`src/rtl/dbus_arb_pkg.sv`:
```
// Shared types for the core data-bus arbiter: FSM state, grant encoding,
// request/response structs for the load unit, the store drain and the data bus.
package dbus_arb_pkg;

    localparam int STARVE_MAX_DEF = 8;

    // Addresses sharing bits [63:3] fall in the same 8-byte granule.
    localparam logic [63:0] GRAN_MASK = 64'hFFFF_FFFF_FFFF_FFF8;

    typedef enum logic [1:0] {
        ARB_IDLE  = 2'd0,
        ARB_LOAD  = 2'd1,
        ARB_STORE = 2'd2
    } arb_state_t;

    typedef enum logic [1:0] {
        GNT_NONE  = 2'd0,
        GNT_LOAD  = 2'd1,
        GNT_STORE = 2'd2
    } arb_gnt_t;

    typedef struct packed {
        logic        valid;
        logic [63:0] addr;
        logic [2:0]  size;
    } mread_req;

    typedef struct packed {
        logic        valid;
        logic [63:0] addr;
        logic [2:0]  size;
        logic [7:0]  strobe;
        logic [63:0] data;
    } mwrite_req;

    typedef struct packed {
        logic        valid;
        logic [63:0] addr;
        logic [2:0]  size;
        logic [7:0]  strobe;
        logic [63:0] data;
    } dbus_req_t;

    typedef struct packed {
        logic        data_ok;
        logic [63:0] data;
    } dbus_resp_t;

    localparam dbus_req_t DBUS_REQ_IDLE = '{
        valid:  1'b0,
        addr:   64'h0,
        size:   3'd0,
        strobe: 8'h00,
        data:   64'h0
    };

    // True when both addresses hit the same 8-byte granule.
    function automatic logic same_granule(input logic [63:0] a, input logic [63:0] b);
        return ((a ^ b) & GRAN_MASK) == 64'h0;
    endfunction

endpackage

```
`src/rtl/dbus_arb_pick.sv`:
```
// Pure combinational grant priority used while the arbiter is idle.
module dbus_arb_pick
    import dbus_arb_pkg::*;
#(
    parameter int STARVE_MAX = STARVE_MAX_DEF,
    parameter int CNT_W      = $clog2(STARVE_MAX + 1)
) (
    input  logic             load_valid,
    input  logic             store_valid,
    input  logic             same_gran,
    input  logic             flush,
    input  logic [CNT_W-1:0] starve_cnt,
    output arb_gnt_t         gnt
);

    // Starved store first, then same-granule store (RAW), then unflushed load, then store.
    always_comb begin
        gnt = GNT_NONE;
        if (store_valid && (starve_cnt == CNT_W'(STARVE_MAX))) begin
            gnt = GNT_STORE;
        end else if (load_valid && store_valid && same_gran) begin
            gnt = GNT_STORE;
        end else if (load_valid && !flush) begin
            gnt = GNT_LOAD;
        end else if (store_valid) begin
            gnt = GNT_STORE;
        end else begin
            gnt = GNT_NONE;
        end
    end

endmodule

```
`src/rtl/dbus_arbiter.sv`:
```
// Shares the core data bus between speculative loads and the committed-store
// drain. One transaction in flight; the bus request is registered and held
// until data_ok, and squashed loads complete on the bus but return nothing.
module dbus_arbiter
    import dbus_arb_pkg::*;
#(
    parameter int STARVE_MAX = STARVE_MAX_DEF,
    parameter int CNT_W      = $clog2(STARVE_MAX + 1)
) (
    input  logic        clk,
    input  logic        reset,
    input  logic        flush,
    input  mread_req    load_req,
    output logic        load_ready,
    output logic        load_resp_valid,
    output logic [63:0] load_resp_data,
    input  mwrite_req   store_req,
    output logic        store_ready,
    output logic        store_done,
    output dbus_req_t   dreq,
    input  dbus_resp_t  dresp
);

    arb_state_t       state_q, state_d;
    dbus_req_t        req_q, req_d;
    logic [CNT_W-1:0] starve_cnt_q, starve_cnt_d;
    logic             squash_q, squash_d;
    logic             load_resp_valid_q, load_resp_valid_d;
    logic [63:0]      load_resp_data_q, load_resp_data_d;
    logic             store_done_q, store_done_d;

    arb_gnt_t         gnt_s;
    logic             load_ready_s, store_ready_s;

    dbus_arb_pick #(
        .STARVE_MAX (STARVE_MAX),
        .CNT_W      (CNT_W)
    ) u_pick (
        .load_valid  (load_req.valid),
        .store_valid (store_req.valid),
        .same_gran   (same_granule(load_req.addr, store_req.addr)),
        .flush       (flush),
        .starve_cnt  (starve_cnt_q),
        .gnt         (gnt_s)
    );

    // Next-state, request latch, squash tracking and response pulses.
    always_comb begin
        state_d           = state_q;
        req_d             = req_q;
        squash_d          = squash_q;
        load_resp_valid_d = 1'b0;
        load_resp_data_d  = load_resp_data_q;
        store_done_d      = 1'b0;
        load_ready_s      = 1'b0;
        store_ready_s     = 1'b0;
        case (state_q)
            ARB_IDLE: begin
                squash_d = 1'b0;
                if (gnt_s == GNT_LOAD) begin
                    load_ready_s = 1'b1;
                    req_d        = '{valid: 1'b1, addr: load_req.addr, size: load_req.size,
                                     strobe: 8'h00, data: 64'h0};
                    state_d      = ARB_LOAD;
                end else if (gnt_s == GNT_STORE) begin
                    store_ready_s = 1'b1;
                    req_d         = '{valid: 1'b1, addr: store_req.addr, size: store_req.size,
                                      strobe: store_req.strobe, data: store_req.data};
                    state_d       = ARB_STORE;
                end else begin
                    req_d   = DBUS_REQ_IDLE;
                    state_d = ARB_IDLE;
                end
            end
            ARB_LOAD: begin
                // The bus beat is never abandoned; a flush only suppresses the response.
                if (dresp.data_ok) begin
                    state_d  = ARB_IDLE;
                    req_d    = DBUS_REQ_IDLE;
                    squash_d = 1'b0;
                    if (!(squash_q || flush)) begin
                        load_resp_valid_d = 1'b1;
                        load_resp_data_d  = dresp.data;
                    end else begin
                        load_resp_valid_d = 1'b0;
                    end
                end else begin
                    squash_d = squash_q | flush;
                end
            end
            ARB_STORE: begin
                if (dresp.data_ok) begin
                    state_d      = ARB_IDLE;
                    req_d        = DBUS_REQ_IDLE;
                    store_done_d = 1'b1;
                end else begin
                    state_d = ARB_STORE;
                end
            end
            default: begin
                state_d  = ARB_IDLE;
                req_d    = DBUS_REQ_IDLE;
                squash_d = 1'b0;
            end
        endcase
    end

    // Starvation counter: counts every cycle a valid store is not granted, saturating.
    always_comb begin
        starve_cnt_d = starve_cnt_q;
        if (store_ready_s) begin
            starve_cnt_d = {CNT_W{1'b0}};
        end else if (store_req.valid && (starve_cnt_q != CNT_W'(STARVE_MAX))) begin
            starve_cnt_d = starve_cnt_q + CNT_W'(1);
        end else begin
            starve_cnt_d = starve_cnt_q;
        end
    end

    // State and registered-output flops with synchronous reset.
    always_ff @(posedge clk) begin
        if (reset) begin
            state_q           <= ARB_IDLE;
            req_q             <= DBUS_REQ_IDLE;
            starve_cnt_q      <= {CNT_W{1'b0}};
            squash_q          <= 1'b0;
            load_resp_valid_q <= 1'b0;
            load_resp_data_q  <= 64'h0;
            store_done_q      <= 1'b0;
        end else begin
            state_q           <= state_d;
            req_q             <= req_d;
            starve_cnt_q      <= starve_cnt_d;
            squash_q          <= squash_d;
            load_resp_valid_q <= load_resp_valid_d;
            load_resp_data_q  <= load_resp_data_d;
            store_done_q      <= store_done_d;
        end
    end

    // Ready is the accept handshake and must answer in the request cycle; held low in reset.
    assign load_ready      = load_ready_s & ~reset;
    assign store_ready     = store_ready_s & ~reset;
    assign dreq            = req_q;
    assign load_resp_valid = load_resp_valid_q;
    assign load_resp_data  = load_resp_data_q;
    assign store_done      = store_done_q;

endmodule

```
`config.mk`:
```
export PLATFORM = asap7
export DESIGN_NAME = dbus_arbiter
export DESIGN_NICKNAME = d
export VERILOG_FILES = /design/src/rtl/dbus_arb_pkg.sv /design/src/rtl/dbus_arb_pick.sv /design/src/rtl/dbus_arbiter.sv
export SDC_FILE = /design/constraint.sdc
export NUM_CORES = 1
export LEC_CHECK = 0
export ABC_CLOCK_PERIOD_IN_PS = 387
export BUFFER_PORTS_ARGS = -buffer_cell BUFx2_ASAP7_75t_R
export CORE_MARGIN = 1.5
export CORE_UTILIZATION = 45
export CORNER = BC
export CTS_CLUSTER_SIZE = 10
export DETAILED_ROUTE_END_ITERATION = 6
export GPL_TIMING_DRIVEN = 0
export PLACE_DENSITY = 0.81
export SYNTH_ARGS = -nofsm -noshare
export SYNTH_HDL_FRONTEND = slang
export SYNTH_SLANG_ARGS = --single-unit
```
`constraint.sdc`:
```
# times in ps, capacitances in fF
create_clock -name clk -period 387 [get_ports clk]
set_clock_uncertainty 15 [all_clocks]
set_input_delay 77.4 -clock clk [delete_from_list [all_inputs] [get_ports clk]]
set_output_delay 77.4 -clock clk [all_outputs]
set_load 1 [all_outputs]
```
`asap7_excerpts/config.mk`:
```
# From asap7/config.mk (excerpt)
# A value set with ?= is a default, which the design's own settings replace.
export DONT_USE_CELLS          = *x1p*_ASAP7* *xp*_ASAP7*
export DONT_USE_CELLS          += SDF* ICG*
export IO_PLACER_H             ?= M4
export IO_PLACER_V             ?= M5
export MIN_ROUTING_LAYER       ?= M2
export MIN_CLK_ROUTING_LAYER   ?= M4
export MAX_ROUTING_LAYER       ?= M7
```
`asap7_excerpts/tech.lef`:
```
# From asap7/lef/asap7_tech_1x_201209.lef (excerpt)
LAYER M2
  TYPE ROUTING ;
  DIRECTION HORIZONTAL ;
  WIDTH 0.018 ;
  PITCH 0.045 0.036 ;
END M2
LAYER M3
  TYPE ROUTING ;
  DIRECTION VERTICAL ;
  PITCH 0.036 ;
  WIDTH 0.018 ;
END M3
LAYER M4
  TYPE ROUTING ;
  DIRECTION HORIZONTAL ;
  PITCH 0.048 ;
  WIDTH 0.024 ;
END M4
LAYER M5
  TYPE ROUTING ;
  DIRECTION VERTICAL ;
  PITCH 0.048 ;
  WIDTH 0.024 ;
END M5
LAYER M6
  TYPE ROUTING ;
  DIRECTION HORIZONTAL ;
  PITCH 0.064 ;
  WIDTH 0.032 ;
END M6
LAYER M7
  TYPE ROUTING ;
  DIRECTION VERTICAL ;
  PITCH 0.064 ;
  WIDTH 0.032 ;
  TYPE ROUTING ;
  DIRECTION VERTICAL ;
END M7
# From asap7/lef/asap7sc7p5t_28_R_1x_220121a.lef (excerpt)
SITE asap7sc7p5t
  CLASS CORE ;
  SIZE 0.054 BY 0.270 ;
END asap7sc7p5t
```
`asap7_excerpts/setRC.tcl`:
```
# From asap7/setRC.tcl (excerpt)
# kohm/um and fF/um, for estimates until the routed wires are extracted.
set_layer_rc -layer M2 -resistance 4.62311E-02 -capacitance 1.84542E-01
set_layer_rc -layer M3 -resistance 3.63251E-02 -capacitance 1.53955E-01
set_layer_rc -layer M4 -resistance 2.03083E-02 -capacitance 1.89434E-01
set_layer_rc -layer M5 -resistance 1.93005E-02 -capacitance 1.71593E-01
set_layer_rc -layer M6 -resistance 1.18619E-02 -capacitance 1.76146E-01
set_layer_rc -layer M7 -resistance 1.25311E-02 -capacitance 1.47030E-01
set_wire_rc -signal -resistance 3.23151E-02 -capacitance 1.73323E-01
set_wire_rc -clock -resistance 5.13971E-02 -capacitance 1.44549E-01
```
`asap7_excerpts/cells.lib`:
```
/* Excerpt of the cell library that the flow read, with its values unchanged. It holds, for a
   selection of cell families, the type with the most instances after synthesis of the first run.
   Some cells of the worst setup path after synthesis of the first run are included. Some of that
   path's arcs have their delay table, with only the index points near the path's slews and loads.
   Where several tables fit an arc's edges, the slowest sets its delay; tables that set no delay on
   this path are left out. The other tables are samples, cut to their first index points. Units and
   nominal conditions, the same in each file, are given once. Other cells, attributes and tables are
   omitted. */
/* asap7/lib/NLDM/asap7sc7p5t_AO_RVT_FF_nldm_211120.lib.gz */
library (asap7sc7p5t_AO_RVT_FF_nldm_211120) {
  delay_model : table_lookup;
  capacitive_load_unit (1,ff);
  leakage_power_unit : "1pW";
  time_unit : "1ps";
  voltage_unit : "1V";
  input_threshold_pct_fall : 50;
  input_threshold_pct_rise : 50;
  nom_temperature : 0;
  nom_voltage : 0.77;
  output_threshold_pct_fall : 50;
  output_threshold_pct_rise : 50;
  slew_lower_threshold_pct_fall : 10;
  slew_lower_threshold_pct_rise : 10;
  slew_upper_threshold_pct_fall : 90;
  slew_upper_threshold_pct_rise : 90;
  operating_conditions (PVT_0P77V_0C) {
    process : 1;
    temperature : 0;
    voltage : 0.77;
  }
  lu_table_template (delay_template_7x7_x1) {
    variable_1 : input_net_transition;
    variable_2 : total_output_net_capacitance;
  }
  cell (AO22x1_ASAP7_75t_R) {
    area : 0.13122;
    pin (Y) {
      direction : output;
      function : "(A1 * A2) + (B1 * B2)";
      timing () {
        related_pin : "A1";
        timing_sense : positive_unate;
        timing_type : combinational;
        when : "(A2 * !B1 * B2)";
        cell_fall (delay_template_7x7_x1) {
          index_1 ("5, 10, 20");
          index_2 ("0.72, 1.44");
          values ( \
            "18.2264, 20.5932", \
            "19.461, 21.8363", \
            "21.8103, 24.1771" \
          );
        }
      }
    }
    pin (A1) {
      direction : input;
      capacitance : 0.415121;
    }
    pin (A2) {
      direction : input;
      capacitance : 0.451093;
    }
    pin (B1) {
      direction : input;
      capacitance : 0.439486;
    }
    pin (B2) {
      direction : input;
      capacitance : 0.466129;
    }
  }
  cell (AO32x1_ASAP7_75t_R) {
    area : 0.11664;
    leakage_power () {
      value : 81.0493;
    }
    pin (Y) {
      direction : output;
      function : "(A1 * A2 * A3) + (B1 * B2)";
    }
    pin (A1) {
      direction : input;
      capacitance : 0.555933;
    }
    pin (A2) {
      direction : input;
      capacitance : 0.469737;
    }
    pin (A3) {
      direction : input;
      capacitance : 0.517448;
    }
    pin (B1) {
      direction : input;
      capacitance : 0.485909;
    }
    pin (B2) {
      direction : input;
      capacitance : 0.443089;
    }
  }
}
/* asap7/lib/NLDM/asap7sc7p5t_INVBUF_RVT_FF_nldm_220122.lib.gz */
library (asap7sc7p5t_INVBUF_RVT_FF_nldm_211120) {
  lu_table_template (delay_template_7x7_x1) {
    variable_1 : input_net_transition;
    variable_2 : total_output_net_capacitance;
  }
  power_lut_template (power_template_7x7_x1) {
    variable_1 : input_transition_time;
    variable_2 : total_output_net_capacitance;
  }
  cell (BUFx3_ASAP7_75t_R) {
    area : 0.08748;
    pin (Y) {
      direction : output;
      function : "A";
      timing () {
        related_pin : "A";
        timing_sense : positive_unate;
        timing_type : combinational;
        cell_fall (delay_template_7x7_x1) {
          index_1 ("10, 20, 40");
          index_2 ("5.76, 11.52, 23.04");
          values ( \
            "18.1104, 22.91, 31.9999", \
            "21.196, 26.0084, 35.091", \
            "26.0286, 30.9357, 40.0614" \
          );
        }
      }
    }
    pin (A) {
      direction : input;
      capacitance : 0.693513;
    }
  }
  cell (BUFx6f_ASAP7_75t_R) {
    area : 0.1458;
    pin (Y) {
      direction : output;
      function : "A";
      timing () {
        related_pin : "A";
        timing_sense : positive_unate;
        timing_type : combinational;
        cell_fall (delay_template_7x7_x1) {
          index_1 ("5, 10, 20");
          index_2 ("5.76, 11.52, 23.04");
          values ( \
            "13.293, 16.0337, 20.8956", \
            "14.9841, 17.745, 22.5971", \
            "18.0847, 20.795, 25.6444" \
          );
        }
      }
    }
    pin (A) {
      direction : input;
      capacitance : 1.33316;
    }
  }
  cell (INVx1_ASAP7_75t_R) {
    area : 0.04374;
    leakage_power () {
      value : 32.6162;
    }
    pin (Y) {
      direction : output;
      function : "!A";
      timing () {
        related_pin : "A";
        timing_sense : negative_unate;
        timing_type : combinational;
        cell_fall (delay_template_7x7_x1) {
          index_1 ("5, 10, 20");
          index_2 ("0.72, 1.44, 2.88");
          values ( \
            "4.69356, 6.37879, 9.72935", \
            "5.91043, 7.93671, 11.3697", \
            "7.4414, 10.1602, 14.3589" \
          );
        }
      }
      internal_power () {
        related_pin : "A";
        rise_power (power_template_7x7_x1) {
          index_1 ("5, 10");
          index_2 ("0.72, 1.44, 2.88");
          values ( \
            "0.156114, 0.160783, 0.164614", \
            "0.150311, 0.153121, 0.155965" \
          );
        }
      }
    }
    pin (A) {
      direction : input;
      capacitance : 0.683716;
    }
  }
}
/* asap7/lib/NLDM/asap7sc7p5t_OA_RVT_FF_nldm_211120.lib.gz */
library (asap7sc7p5t_OA_RVT_FF_nldm_211120) {
  lu_table_template (delay_template_7x7_x1) {
    variable_1 : input_net_transition;
    variable_2 : total_output_net_capacitance;
  }
  cell (OA21x2_ASAP7_75t_R) {
    area : 0.10206;
    pin (Y) {
      direction : output;
      function : "(A1 * B) + (A2 * B)";
      timing () {
        related_pin : "A2";
        timing_sense : positive_unate;
        timing_type : combinational;
        cell_fall (delay_template_7x7_x1) {
          index_1 ("5, 10");
          index_2 ("1.44, 2.88");
          values ( \
            "16.8908, 19.3758", \
            "18.2879, 20.7219" \
          );
        }
      }
    }
    pin (A1) {
      direction : input;
      capacitance : 0.618357;
    }
    pin (A2) {
      direction : input;
      capacitance : 0.64849;
    }
    pin (B) {
      direction : input;
      capacitance : 0.636321;
    }
  }
}
/* asap7/lib/NLDM/asap7sc7p5t_SIMPLE_RVT_FF_nldm_211120.lib.gz */
library (asap7sc7p5t_SIMPLE_RVT_FF_nldm_250407) {
  lu_table_template (delay_template_7x7) {
    variable_1 : input_net_transition;
    variable_2 : total_output_net_capacitance;
  }
  cell (AND3x2_ASAP7_75t_R) {
    area : 0.10206;
    pin (Y) {
      direction : output;
      function : "(A * B * C)";
      timing () {
        related_pin : "B";
        timing_sense : positive_unate;
        timing_type : combinational;
        cell_fall (delay_template_7x7) {
          index_1 ("5, 10, 20");
          index_2 ("2.88, 5.76");
          values ( \
            "14.6587, 18.342", \
            "16.3653, 20.0577", \
            "19.4744, 23.1829" \
          );
        }
      }
    }
    pin (A) {
      direction : input;
      capacitance : 0.654126;
    }
    pin (B) {
      direction : input;
      capacitance : 0.612335;
    }
    pin (C) {
      direction : input;
      capacitance : 0.645518;
    }
  }
  cell (OR4x1_ASAP7_75t_R) {
    area : 0.10206;
    pin (Y) {
      direction : output;
      function : "(A) + (B) + (C) + (D)";
      timing () {
        related_pin : "D";
        timing_sense : positive_unate;
        timing_type : combinational;
        cell_fall (delay_template_7x7) {
          index_1 ("5, 10");
          index_2 ("0.72, 1.44");
          values ( \
            "25.4774, 28.3551", \
            "26.2724, 29.148" \
          );
        }
      }
    }
    pin (A) {
      direction : input;
      capacitance : 0.65693;
    }
    pin (B) {
      direction : input;
      capacitance : 0.613645;
    }
    pin (C) {
      direction : input;
      capacitance : 0.612334;
    }
    pin (D) {
      direction : input;
      capacitance : 0.630443;
    }
  }
}
/* asap7/lib/NLDM/asap7sc7p5t_SEQ_RVT_FF_nldm_220123.lib */
library (asap7sc7p5t_SEQ_RVT_FF_nldm_220123) {
  power_lut_template (passive_power_template_7x1) {
    variable_1 : input_transition_time;
  }
  cell (DFFHQNx1_ASAP7_75t_R) {
    area : 0.2916;
    leakage_power () {
      value : 150.698;
    }
    pin (QN) {
      direction : output;
      function : "IQN";
    }
    pin (CLK) {
      direction : input;
      capacitance : 0.52201;
      internal_power () {
        when : "(!D * !QN)";
        fall_power (passive_power_template_7x1) {
          index_1 ("5, 10");
          values ( \
            "0.729938, 0.724046" \
          );
        }
      }
    }
    pin (D) {
      direction : input;
      capacitance : 0.62135;
    }
    ff (IQN,IQNN) {
      clocked_on : "CLK";
      next_state : "!D";
    }
  }
}
```
# Cells and area after synthesis of the first run, for the excerpt's cell types
[synth_cell_usage]
columns = ["cell_type", "n", "area_um2"]
rows = [
  ["INVx1", 255, 11.154],
  ["DFFHQNx1", 213, 62.111],
  ["AO32x1", 72, 8.398],
  ["AO22x1", 16, 2.100],
  ["OR4x1", 13, 1.327],
  ["BUFx6f", 4, 0.583],
  ["OA21x2", 4, 0.408],
  ["BUFx3", 3, 0.262],
  ["AND3x2", 1, 0.102],
  ["types not in the excerpt (18)", 341, 40.270],
  ["all cells", 922, 126.715],
]

# Slew, load and delay along the worst setup path after synthesis of the first run
# OpenSTA, ideal clock, no wires.
[synth_launch]
kind = "input to output"
port_arrival_ps = 77.4
[synth_path_arcs]
columns = ["cell_type", "pins", "edges", "input_transition_ps", "fanout", "output_load_fF", "cell_delay_ps"]
rows = [
  ["INVx1", "A to Y", "rise to fall", 0.0, 2, 1.61, 5.2],
  ["AO22x1", "A1 to Y", "fall to fall", 8.5, 1, 0.61, 18.7],
  ["OR4x1", "C to Y", "fall to fall", 7.7, 1, 0.63, 25.1],
  ["OR4x1", "D to Y", "fall to fall", 9.4, 1, 0.61, 25.8],
  ["OR4x1", "C to Y", "fall to fall", 9.4, 1, 0.65, 25.5],
  ["OA21x2", "A2 to Y", "fall to fall", 9.5, 1, 1.33, 18.0],
  ["BUFx6f", "A to Y", "fall to fall", 7.8, 6, 7.12, 14.9],
  ["AND3x2", "B to Y", "fall to fall", 9.5, 5, 3.75, 17.3],
  ["BUFx3", "A to Y", "fall to fall", 12.3, 10, 6.52, 19.5],
]
[synth_path_end]
arrival_ps = 247.4
t_required_ps = 294.6
setup_slack_ps = 47.2

==> impl_metrics.toml, run 1 <==
[outcome]
status = "complete, no violations"

[cts]
cts-root-buf = "BUFx4"
cts_tree = "built"
path_clk_slew_ps = 12
clock_path_buffers = 3
cts_sinks = 213
clkLatencyLatePin_ps = 74
cts_htree_levels = 1
numCtsBuffers = 26

[floorplanning]
rows = 61
die_height_microns = 19.8
initial_core_util_pct = 46.0
core_sq_um = 276
ios = 484
die_area_sq_um = 391
dieWidth_microns = 19.8

[place]
gp_congestion = 0.617
dpl.hpwl_mm = 3.63
dp.cells = 1526
place_ws_ps = -4.90
io_buffers = 482

[detailed_routing]
vias_per_cell = 7.44
routed_wirelength_mm = 4.58
drtAntennaViolNets = 0
drt_iter0_drc = 355
drc_errors = 0
vias = 12155
wl_per_cell_microns = 2.80
dr.pass1.iters = 4

[yosys]
syn_area_per_cell_sq_um = 0.137
synthDistinctLibCells = 27
yosys_warnings = 1
synth-seq-area-share_pct = 49.0
ys_ff_latch = 213
syn_inst = 922
syn_nets = 1198
synth.cell_area_sq_um = 127

[critical_path]
critPathMaxStageDelay_ps = 30
path_cells = "BUFx2 -> INVx1 -> AO22x1 -> OR4x1 -> OR5x1 -> OR4x1 -> OA21x2 -> BUFx6f -> AND3x4 -> BUFx2"
worstPathArrival_ps = 293
cp.required_ps = 295
critPathKind = "in2out"
start_kind = "primary input"
cp-end-kind = "primary output"
crit_slowest_cell = "OR5x1"
cp.buffers_inverters = 4
cp_max_fo = 14
critPathTopFamily = "simple AND/OR/NAND/NOR gates"

[global_routing]
grt_max_degree = 15
grt_usage_pct = 13.1
grt_pass1_vias = 11009
overflow = 0
grt_first_pass_wirelength_mm = 6.39

[layout]
multi_input_area_sq_um = 48.3
mostFrequentLayoutCell = "BUFx2"
layout-drive-gt1-share_pct = 54.6
diodes = 0
syn_to_final_growth_pct = 39.3
final_cell_mix = "BUFx2, INVx1, DFFHQNx1, AO32x1, NAND2x1"
fin_cells = 1634
nets = 1778
seq_area_sq_um = 62.1
fillers = 1334
fin_util_pct = 64.0

[pwr]
power_uw = 1860
power.density_nw_per_um2 = 10500
leakagePower_uw = 0.108
vdd_drop_max_mv = 3.60

[timing]
period_needed_ps = 385
slew_headroom_pct = 82.4
worst-slew-pin-transition_ps = 56.4
max_freq_mhz = 2600
tns_ps = 0
drv_slew = 0
timing.final.hold_violations = 0
fin_ws_ps = 1.76
setup_viol = 0
fin_crit_sh_pct = 99.5
rsz0062_at_grt = "no"

[flow_run]
drv_cap = 0

[hold_path]
hold_class = "in2reg"
-- power breakdown --
part	internal [uW]	switching, uW	leakage, uW	total [uW]
registers	881	13.1	0.0349	894
logic	164	139	0.0682	303
clock network	361	297	0.00478	658
-- per-layer routing --
layer	wire [microns]	part of all wire (%)	vias to the layer above	GRT usage [%]
M7	4	0.087	-	0
M6	0	0	2	0
M5	594	13	6	9.51
M4	718	16	438	5.90
M3	1830	40	1293	22.7
M2	1430	31	6048	27.7
M1	-	-	4368	-
-- synth_stat cells --
cell | instances | area, sq um
BUFx3 | 3 | 0.262
OR3x1 | 7 | 0.612
AO21x1 | 1 | 0.0875
OAI21x1 | 5 | 0.583
AO32x1 | 72 | 8.40
OR2x2 | 1 | 0.0875
AND3x1 | 2 | 0.175
NAND2x1 | 70 | 6.12
OAI22x1 | 16 | 2.33
AND4x1 | 2 | 0.204
OA21x2 | 4 | 0.408
NOR3x2 | 1 | 0.292
OR4x1 | 13 | 1.33
BUFx6f | 4 | 0.583
INVx1 | 255 | 11.2
OR5x1 | 3 | 0.350
AND3x2 | 1 | 0.102
AOI21x1 | 3 | 0.350
AND2x2 | 4 | 0.350
AO222x2 | 68 | 11.9
NOR2x1 | 5 | 0.437
XOR2x2 | 24 | 3.85
AO22x1 | 16 | 2.10
OA211x2 | 65 | 7.58
BUFx2 | 60 | 4.37
DFFHQNx1 | 213 | 62.1
AO221x1 | 4 | 0.583
-- final timing paths --
kind	endpoint	cells after the start	start	slack, ps
min reg2reg	dreq[0]	2	dreq[0]	29
max reg2reg	dreq[138]	8	starve_cnt_q[0]	134
min	state_q[0]	2	reset	3
max	load_ready	10	load_req[38]	2
-- metrics by stage --
stage | cell area, sq um | hold slack (ps)
after floorplan | 127 | 29.7
after global placement | 165 | 27.9
after detailed placement | 165 | 28.3
after CTS | 175 | 0.125
after global routing | 176 | 0.723
final | 176 | 2.63
-- final cells by class --
type                    count  area share, %
plain buffers              65           2.87
clock buffers              37           3.14
flip-flops and latches    213           35.2
repair buffers            554           22.9
multi-input cells         387           27.4
clock inverters             1          0.198
well taps                 122           2.02
inverters                 255           6.32
-- repair_timing --
action,in CTS,in global routing
endpoints found under the hold margin,53,19
hold buffers,53,19
endpoints found under the setup margin,2,1
setup buffers,0,0
gates resized for setup,0,1
-- worst register-to-register path, stage delays in order, from the launching register on --
cell and delay (ps):
DFFHQNx1 50, AND4x1 22, OAI21x1 10, OA21x2 18
BUFx6f 15, NOR3x2 23, BUFx2 34, BUFx3 26
AO222x2 39
-- registers in the layout (all words and copies together), names as in the netlist --
register and cells:
starve_cnt_q 4, state_q 2, load_resp_data 64, dreq 140, load_resp_valid 1, squash_q 1, store_done 1
-- logic make-up after synthesis --
kind of cell | Yosys count | synth area share [%]
buf+inv | 322 | 12.9
flops | 213 | 49.0
xor+xnor | 24 | 3.04
compound gates | 254 | 27.1
simple gates | 109 | 7.94
Note: power is estimated with default switching activity, not from simulation.
==> inputs of run 2 (changes only) <==
Settings changed: CTS_CLUSTER_SIZE 10 to 20, PLACE_DENSITY 0.81 to 0.78.
==> impl_metrics.toml, run 2 (same netlist as run 1, synthesis figures left out) <==
[outcome]
status = "complete, no violations"

[detailed_routing]
wl_m4_microns = 748
routed_wirelength_mm = 4.59
dr.pass1.iters = 4
drtAntennaViolNets = 0
drc_errors = 0
vias_per_cell = 7.37
vias = 12108
drt_iter0_drc = 319
m2Wirelength_mm = 1.41
wl_per_cell_microns = 2.79
wl_m3_mm = 1.93

[timing]
fin_crit_sh_pct = 99.0
worst-slew-pin-transition_ps = 54.9
timing.final.hold_violations = 0
slew_headroom_pct = 82.9
fin_ws_ps = 3.95
rsz0062_at_grt = "no"
drv_slew = 0
period_needed_ps = 383
setup_viol = 0
tns_ps = 0
max_freq_mhz = 2610

[hold_path]
min-delay-start = "dresp[28]"
hold_class = "in2reg"

[layout]
multi_input_area_sq_um = 48.3
final_cell_mix = "BUFx2, INVx1, DFFHQNx1, AO32x1, NAND2x1"
fillers = 1376
seq_area_sq_um = 62.1
largest_reg_flops = 140
fin_util_pct = 64.3
mostFrequentLayoutCell = "BUFx2"
diodes = 0
nets = 1779
syn_to_final_growth_pct = 39.9
layout-drive-gt1-share_pct = 54.8

[critical_path]
path_cells = "BUFx2 -> INVx1 -> AO22x1 -> OR4x1 -> OR5x1 -> OR4x1 -> OA21x2 -> BUFx6f -> AND3x4 -> BUFx2"
r2r_setup_slack_ps = 133
critPathKind = "in2out"
critPathLaunch = "load_req[38]"
critPathMaxStageDelay_ps = 30
crit_slowest_cell = "OR5x1"
start_kind = "primary input"
cp.required_ps = 295
cp-end-kind = "primary output"
worstPathArrival_ps = 291
cp_max_fo = 14
timing.rr.start = "starve_cnt_q[0]"

[floorplanning]
initial_core_util_pct = 46.0
core_sq_um = 276
ios = 484
die_height_microns = 19.8
dieWidth_microns = 19.8
rows = 61
die_area_sq_um = 391

[place]
dpl.hpwl_mm = 3.63
place_ws_ps = -2.95
io_buffers = 482
gp_congestion = 0.604

[pwr]
vdd_drop_max_mv = 3.57
power_uw = 1900
power.density_nw_per_um2 = 10700
leakagePower_uw = 0.108

[global_routing]
grt_first_pass_wirelength_mm = 6.49
overflow = 0
grt_pass1_vias = 10918
grt_max_degree = 15
grt_usage_pct = 13.4

[flow_run]
drv_cap = 0

[cts]
clock_path_buffers = 3
cts_tree = "built"
path_clk_slew_ps = 13
clkLatencyLatePin_ps = 74
cts-root-buf = "BUFx4"
numCtsBuffers = 26
cts_sinks = 213
cts_htree_levels = 1
[run 2: cell types whose count changed in the layout (fill, tap and decap cells not counted), sizes merged]
| cell | before | now |
|---|---|---|
| BUF | 656 | 664 |
| INV | 255 | 256 |
[run 2: metrics by stage]
step | cell area [sq um] | std cells | hold slack (ps)
final | 177 | 1643 | 6.20
after global routing | 177 | 1643 | 1.16
after CTS | 176 | 1633 | 0.0293
after detailed placement | 165 | 1526 | 28.2
after global placement | 165 | 1526 | 28.0
after floorplan | 127 | 922 | 29.7
[run 2: report_power, final]
part           total [uW]  internal, uW  leakage, uW  switching, uW
combinational         304           164       0.0683            140
sequential            894           881       0.0349           13.0
clock                 704           394      0.00526            310
total                1900          1440        0.108            463
[run 2: cell type report]
class	instances	area share, %
timing repair buffer	555	22.8
sequential	213	35.0
multi-input combinational	387	27.3
inverter	255	6.29
tap	122	2.01
clock buffer	44	3.49
buffer	65	2.85
clock inverter	2	0.239
[run 2: path summary, 6_finish.rpt]
| check | endpoint | depth (start not counted) |
|---|---|---|
| setup / recovery | load_ready | 10 |
| hold / removal | load_resp_data[28] | 2 |
| setup reg to reg | dreq[126] | 8 |
| hold reg to reg | dreq[41] | 2 |
[run 2: timing repair]
item,in CTS,in global routing
endpoints found under the hold margin,63,10
endpoints found under the setup margin,2,1
hold buffers,63,10
setup buffers,0,0
gates resized for setup,0,1
[run 2: per-layer routing]
metal | up-vias | GRT usage [%] | share of wire [%]
M7 | - | 0 | 0
M1 | 4378 | - | -
M4 | 434 | 7.27 | 16
M2 | 6021 | 27.2 | 31
M5 | 6 | 7.72 | 11
M3 | 1269 | 24.4 | 42
M6 | 0 | 0 | 0
[run 2: critical path, delay by kind of cell]
family | cells | cell delay (ps)
AO/OA/AOI/OAI | 2 | 42
AND/OR/NAND/NOR | 4 | 107
buffers and inverters | 4 | 57
==> inputs of run 3 (changes only) <==
Settings changed: ABC_CLOCK_PERIOD_IN_PS 387 to 480, PLACE_DENSITY 0.78 to 0.77, SYNTH_HIERARCHICAL set to 1, SYNTH_MINIMUM_KEEP_SIZE set to 0.
Clock period 387 ps to 480 ps, I/O delays scaled along.
==> impl_metrics.toml, run 3 <==
[yosys]
synth_top_area_share_pct = 45.2
syn_nets = 1303
ys_ff_latch = 213
synth_commonest_cells = "INVx1, DFFHQNx1, AO32x1"
synthDistinctLibCells = 29
async_flop_share_pct = 0
syn_area_per_cell_sq_um = 0.134
synth.cell_area_sq_um = 137
yosysTopAreaCell = "DFFHQNx1"
synth-seq-area-share_pct = 45.2
syn_inst = 1027
yosysMostFrequentCell = "INVx1"
ys_top_cells_by_area = "DFFHQNx1, XNOR2x2, INVx1"
synth_flop_cell = "DFFHQNx1"
yosys_warnings = 33

[detailed_routing]
vias = 11458
drtAntennaViolNets = 0
dr.pass1.iters = 4
drc_errors = 0
wl_per_cell_microns = 2.56
routed_wirelength_mm = 4.31
drt_iter0_drc = 199
vias_per_cell = 6.82

[critical_path]
cp_max_fo = 14
cp-end-kind = "primary output"
critPathTopFamily = "simple AND/OR/NAND/NOR gates"
worstPathArrival_ps = 351
path_cells = "BUFx2 -> XNOR2x2 -> AND4x1 -> AND5x1 -> AND4x1 -> AND4x2 -> INVx1 -> AND3x1 -> OAI21x1 -> INVx1 -> AND4x2 -> AND2x2 -> BUFx2"
cp.buffers_inverters = 4
cp.required_ps = 369
crit_slowest_cell = "AND4x2"
critPathMaxStageDelay_ps = 30
critPathKind = "in2out"
start_kind = "primary input"

[global_routing]
grt_max_degree = 15
overflow = 0
grt_pass1_vias = 10772
grt_usage_pct = 11.7
grt_first_pass_wirelength_mm = 6.09

[layout]
multi_input_area_sq_um = 58.6
mostFrequentLayoutCell = "BUFx2"
final_cell_mix = "BUFx2, INVx1, DFFHQNx1, AO32x1, NOR2x1"
seq_area_sq_um = 62.1
syn_to_final_growth_pct = 32.6
largest_reg_flops = 140
diodes = 0
nets = 1811
fillers = 1601
fin_area_sq_um = 182
layout-drive-gt1-share_pct = 52.0

[cts]
clock_path_buffers = 3
holdBufCountCts = 0
cts_tree = "built"
cts-root-buf = "BUFx4"
path_clk_slew_ps = 13
cts_htree_levels = 1
numCtsBuffers = 25
clkLatencyLatePin_ps = 71
cts_sinks = 213

[timing]
slew_headroom_pct = 85.0
rsz0062_at_grt = "no"
fin_ws_ps = 17.5
max_freq_mhz = 2160
worst-slew-pin-transition_ps = 48.0
setup_viol = 0
timing.final.hold_violations = 0
fin_crit_sh_pct = 96.4
drv_slew = 0
period_needed_ps = 462

[place]
gp_congestion = 0.609
io_buffers = 482
dpl.hpwl_mm = 3.52
place_ws_ps = -21.1
dpl_cell_area_sq_um = 176

[floorplanning]
die_height_microns = 20.5
core_sq_um = 301
dieWidth_microns = 20.5
die_area_sq_um = 419
rows = 64
ios = 484
initial_core_util_pct = 45.6

[pwr]
power.density_nw_per_um2 = 8220
vdd_drop_max_mv = 2.55
leakagePower_uw = 0.116

[flow_run]
drv_cap = 0

[outcome]
status = "complete, no violations"

[hold_path]
hold_class = "in2reg"
run 3: cell types whose count changed after synthesis, moves of 16 or more:
cell     change
AO222x2     -68
NOR2x1      +66
OA21x2      +66
XNOR2x2     +61
AO22x1      +51
INVx1       -38
XOR2x2      -24
OAI22x1     -16
run 3: area by class of cell:
class,instances,area share (%)
multi-input combinational,520,32.2
sequential,213,34.1
tap,128,2.05
buffer,71,3.72
inverter,221,5.35
clock buffer,42,3.15
clock inverter,2,0.0801
timing repair buffer,483,19.3
run 3: what timing repair did:
action / CTS / global route
setup buffers: 1 / 0
endpoints found under the hold margin: 0 / 0
pin swaps: 3 / 0
resized for setup: 4 / 1
setup endpoints to repair: 2 / 1
run 3: final timing paths:
kind | startpoint | endpoint | slack (ps) | depth (start not counted)
max reg2reg | starve_cnt_q[2] | dreq[129] | 189 | 10
max | store_req[87] | load_ready | 18 | 13
min reg2reg | dreq[65] | dreq[65] | 31 | 2
min | store_req[23] | dreq[23] | 19 | 2
run 3: cells by family (layout without fill, tap and decap cells):
| logic type | count (synthesis) | in the layout | synth area share, % |
|---|---|---|---|
| AOI/OAI and AO/OA | 282 | 282 | 23.9 |
| xor gates and xnor gates | 61 | 61 | 7.13 |
| buffers and inverters | 294 | 819 | 12.1 |
| DFF | 213 | 213 | 45.2 |
| and+or+nand+nor | 177 | 177 | 11.6 |
run 3: metrics by stage:
step | hold slack (ps) | total power, uW | setup TNS [ps] | util (%) | instances
6_report | 19.4 | 1500 | 0 | 60.4 | 1680
5_1_grt | 14.9 | 1530 | 0 | 60.4 | 1680
4_1_cts | 17.1 | 1500 | 0 | 60.4 | 1681
3_5_place_dp | 30.8 | 987 | -27.8 | 58.5 | 1637
3_3_place_gp | 30.4 | 985 | -27.1 | 58.5 | 1637
2_1_floorplan | 30.6 | 880 | 0 | - | 1027
run 3: report_power, final:
group          switching (uW)  total [uW]  internal (uW)  leakage, uW
registers                15.4         723            707       0.0349
clock network             242         530            288      0.00476
logic                     106         244            138       0.0765
run 3: routing by layer:
layer | up-vias | routed length [microns] | track usage [%]
M4 | 291 | 749 | 7.85
M5 | 0 | 378 | 5.18
M6 | 0 | 0 | 0
M7 | - | 0 | 0
M2 | 5762 | 1410 | 23.8
M1 | 4440 | - | -
M3 | 965 | 1760 | 21.2
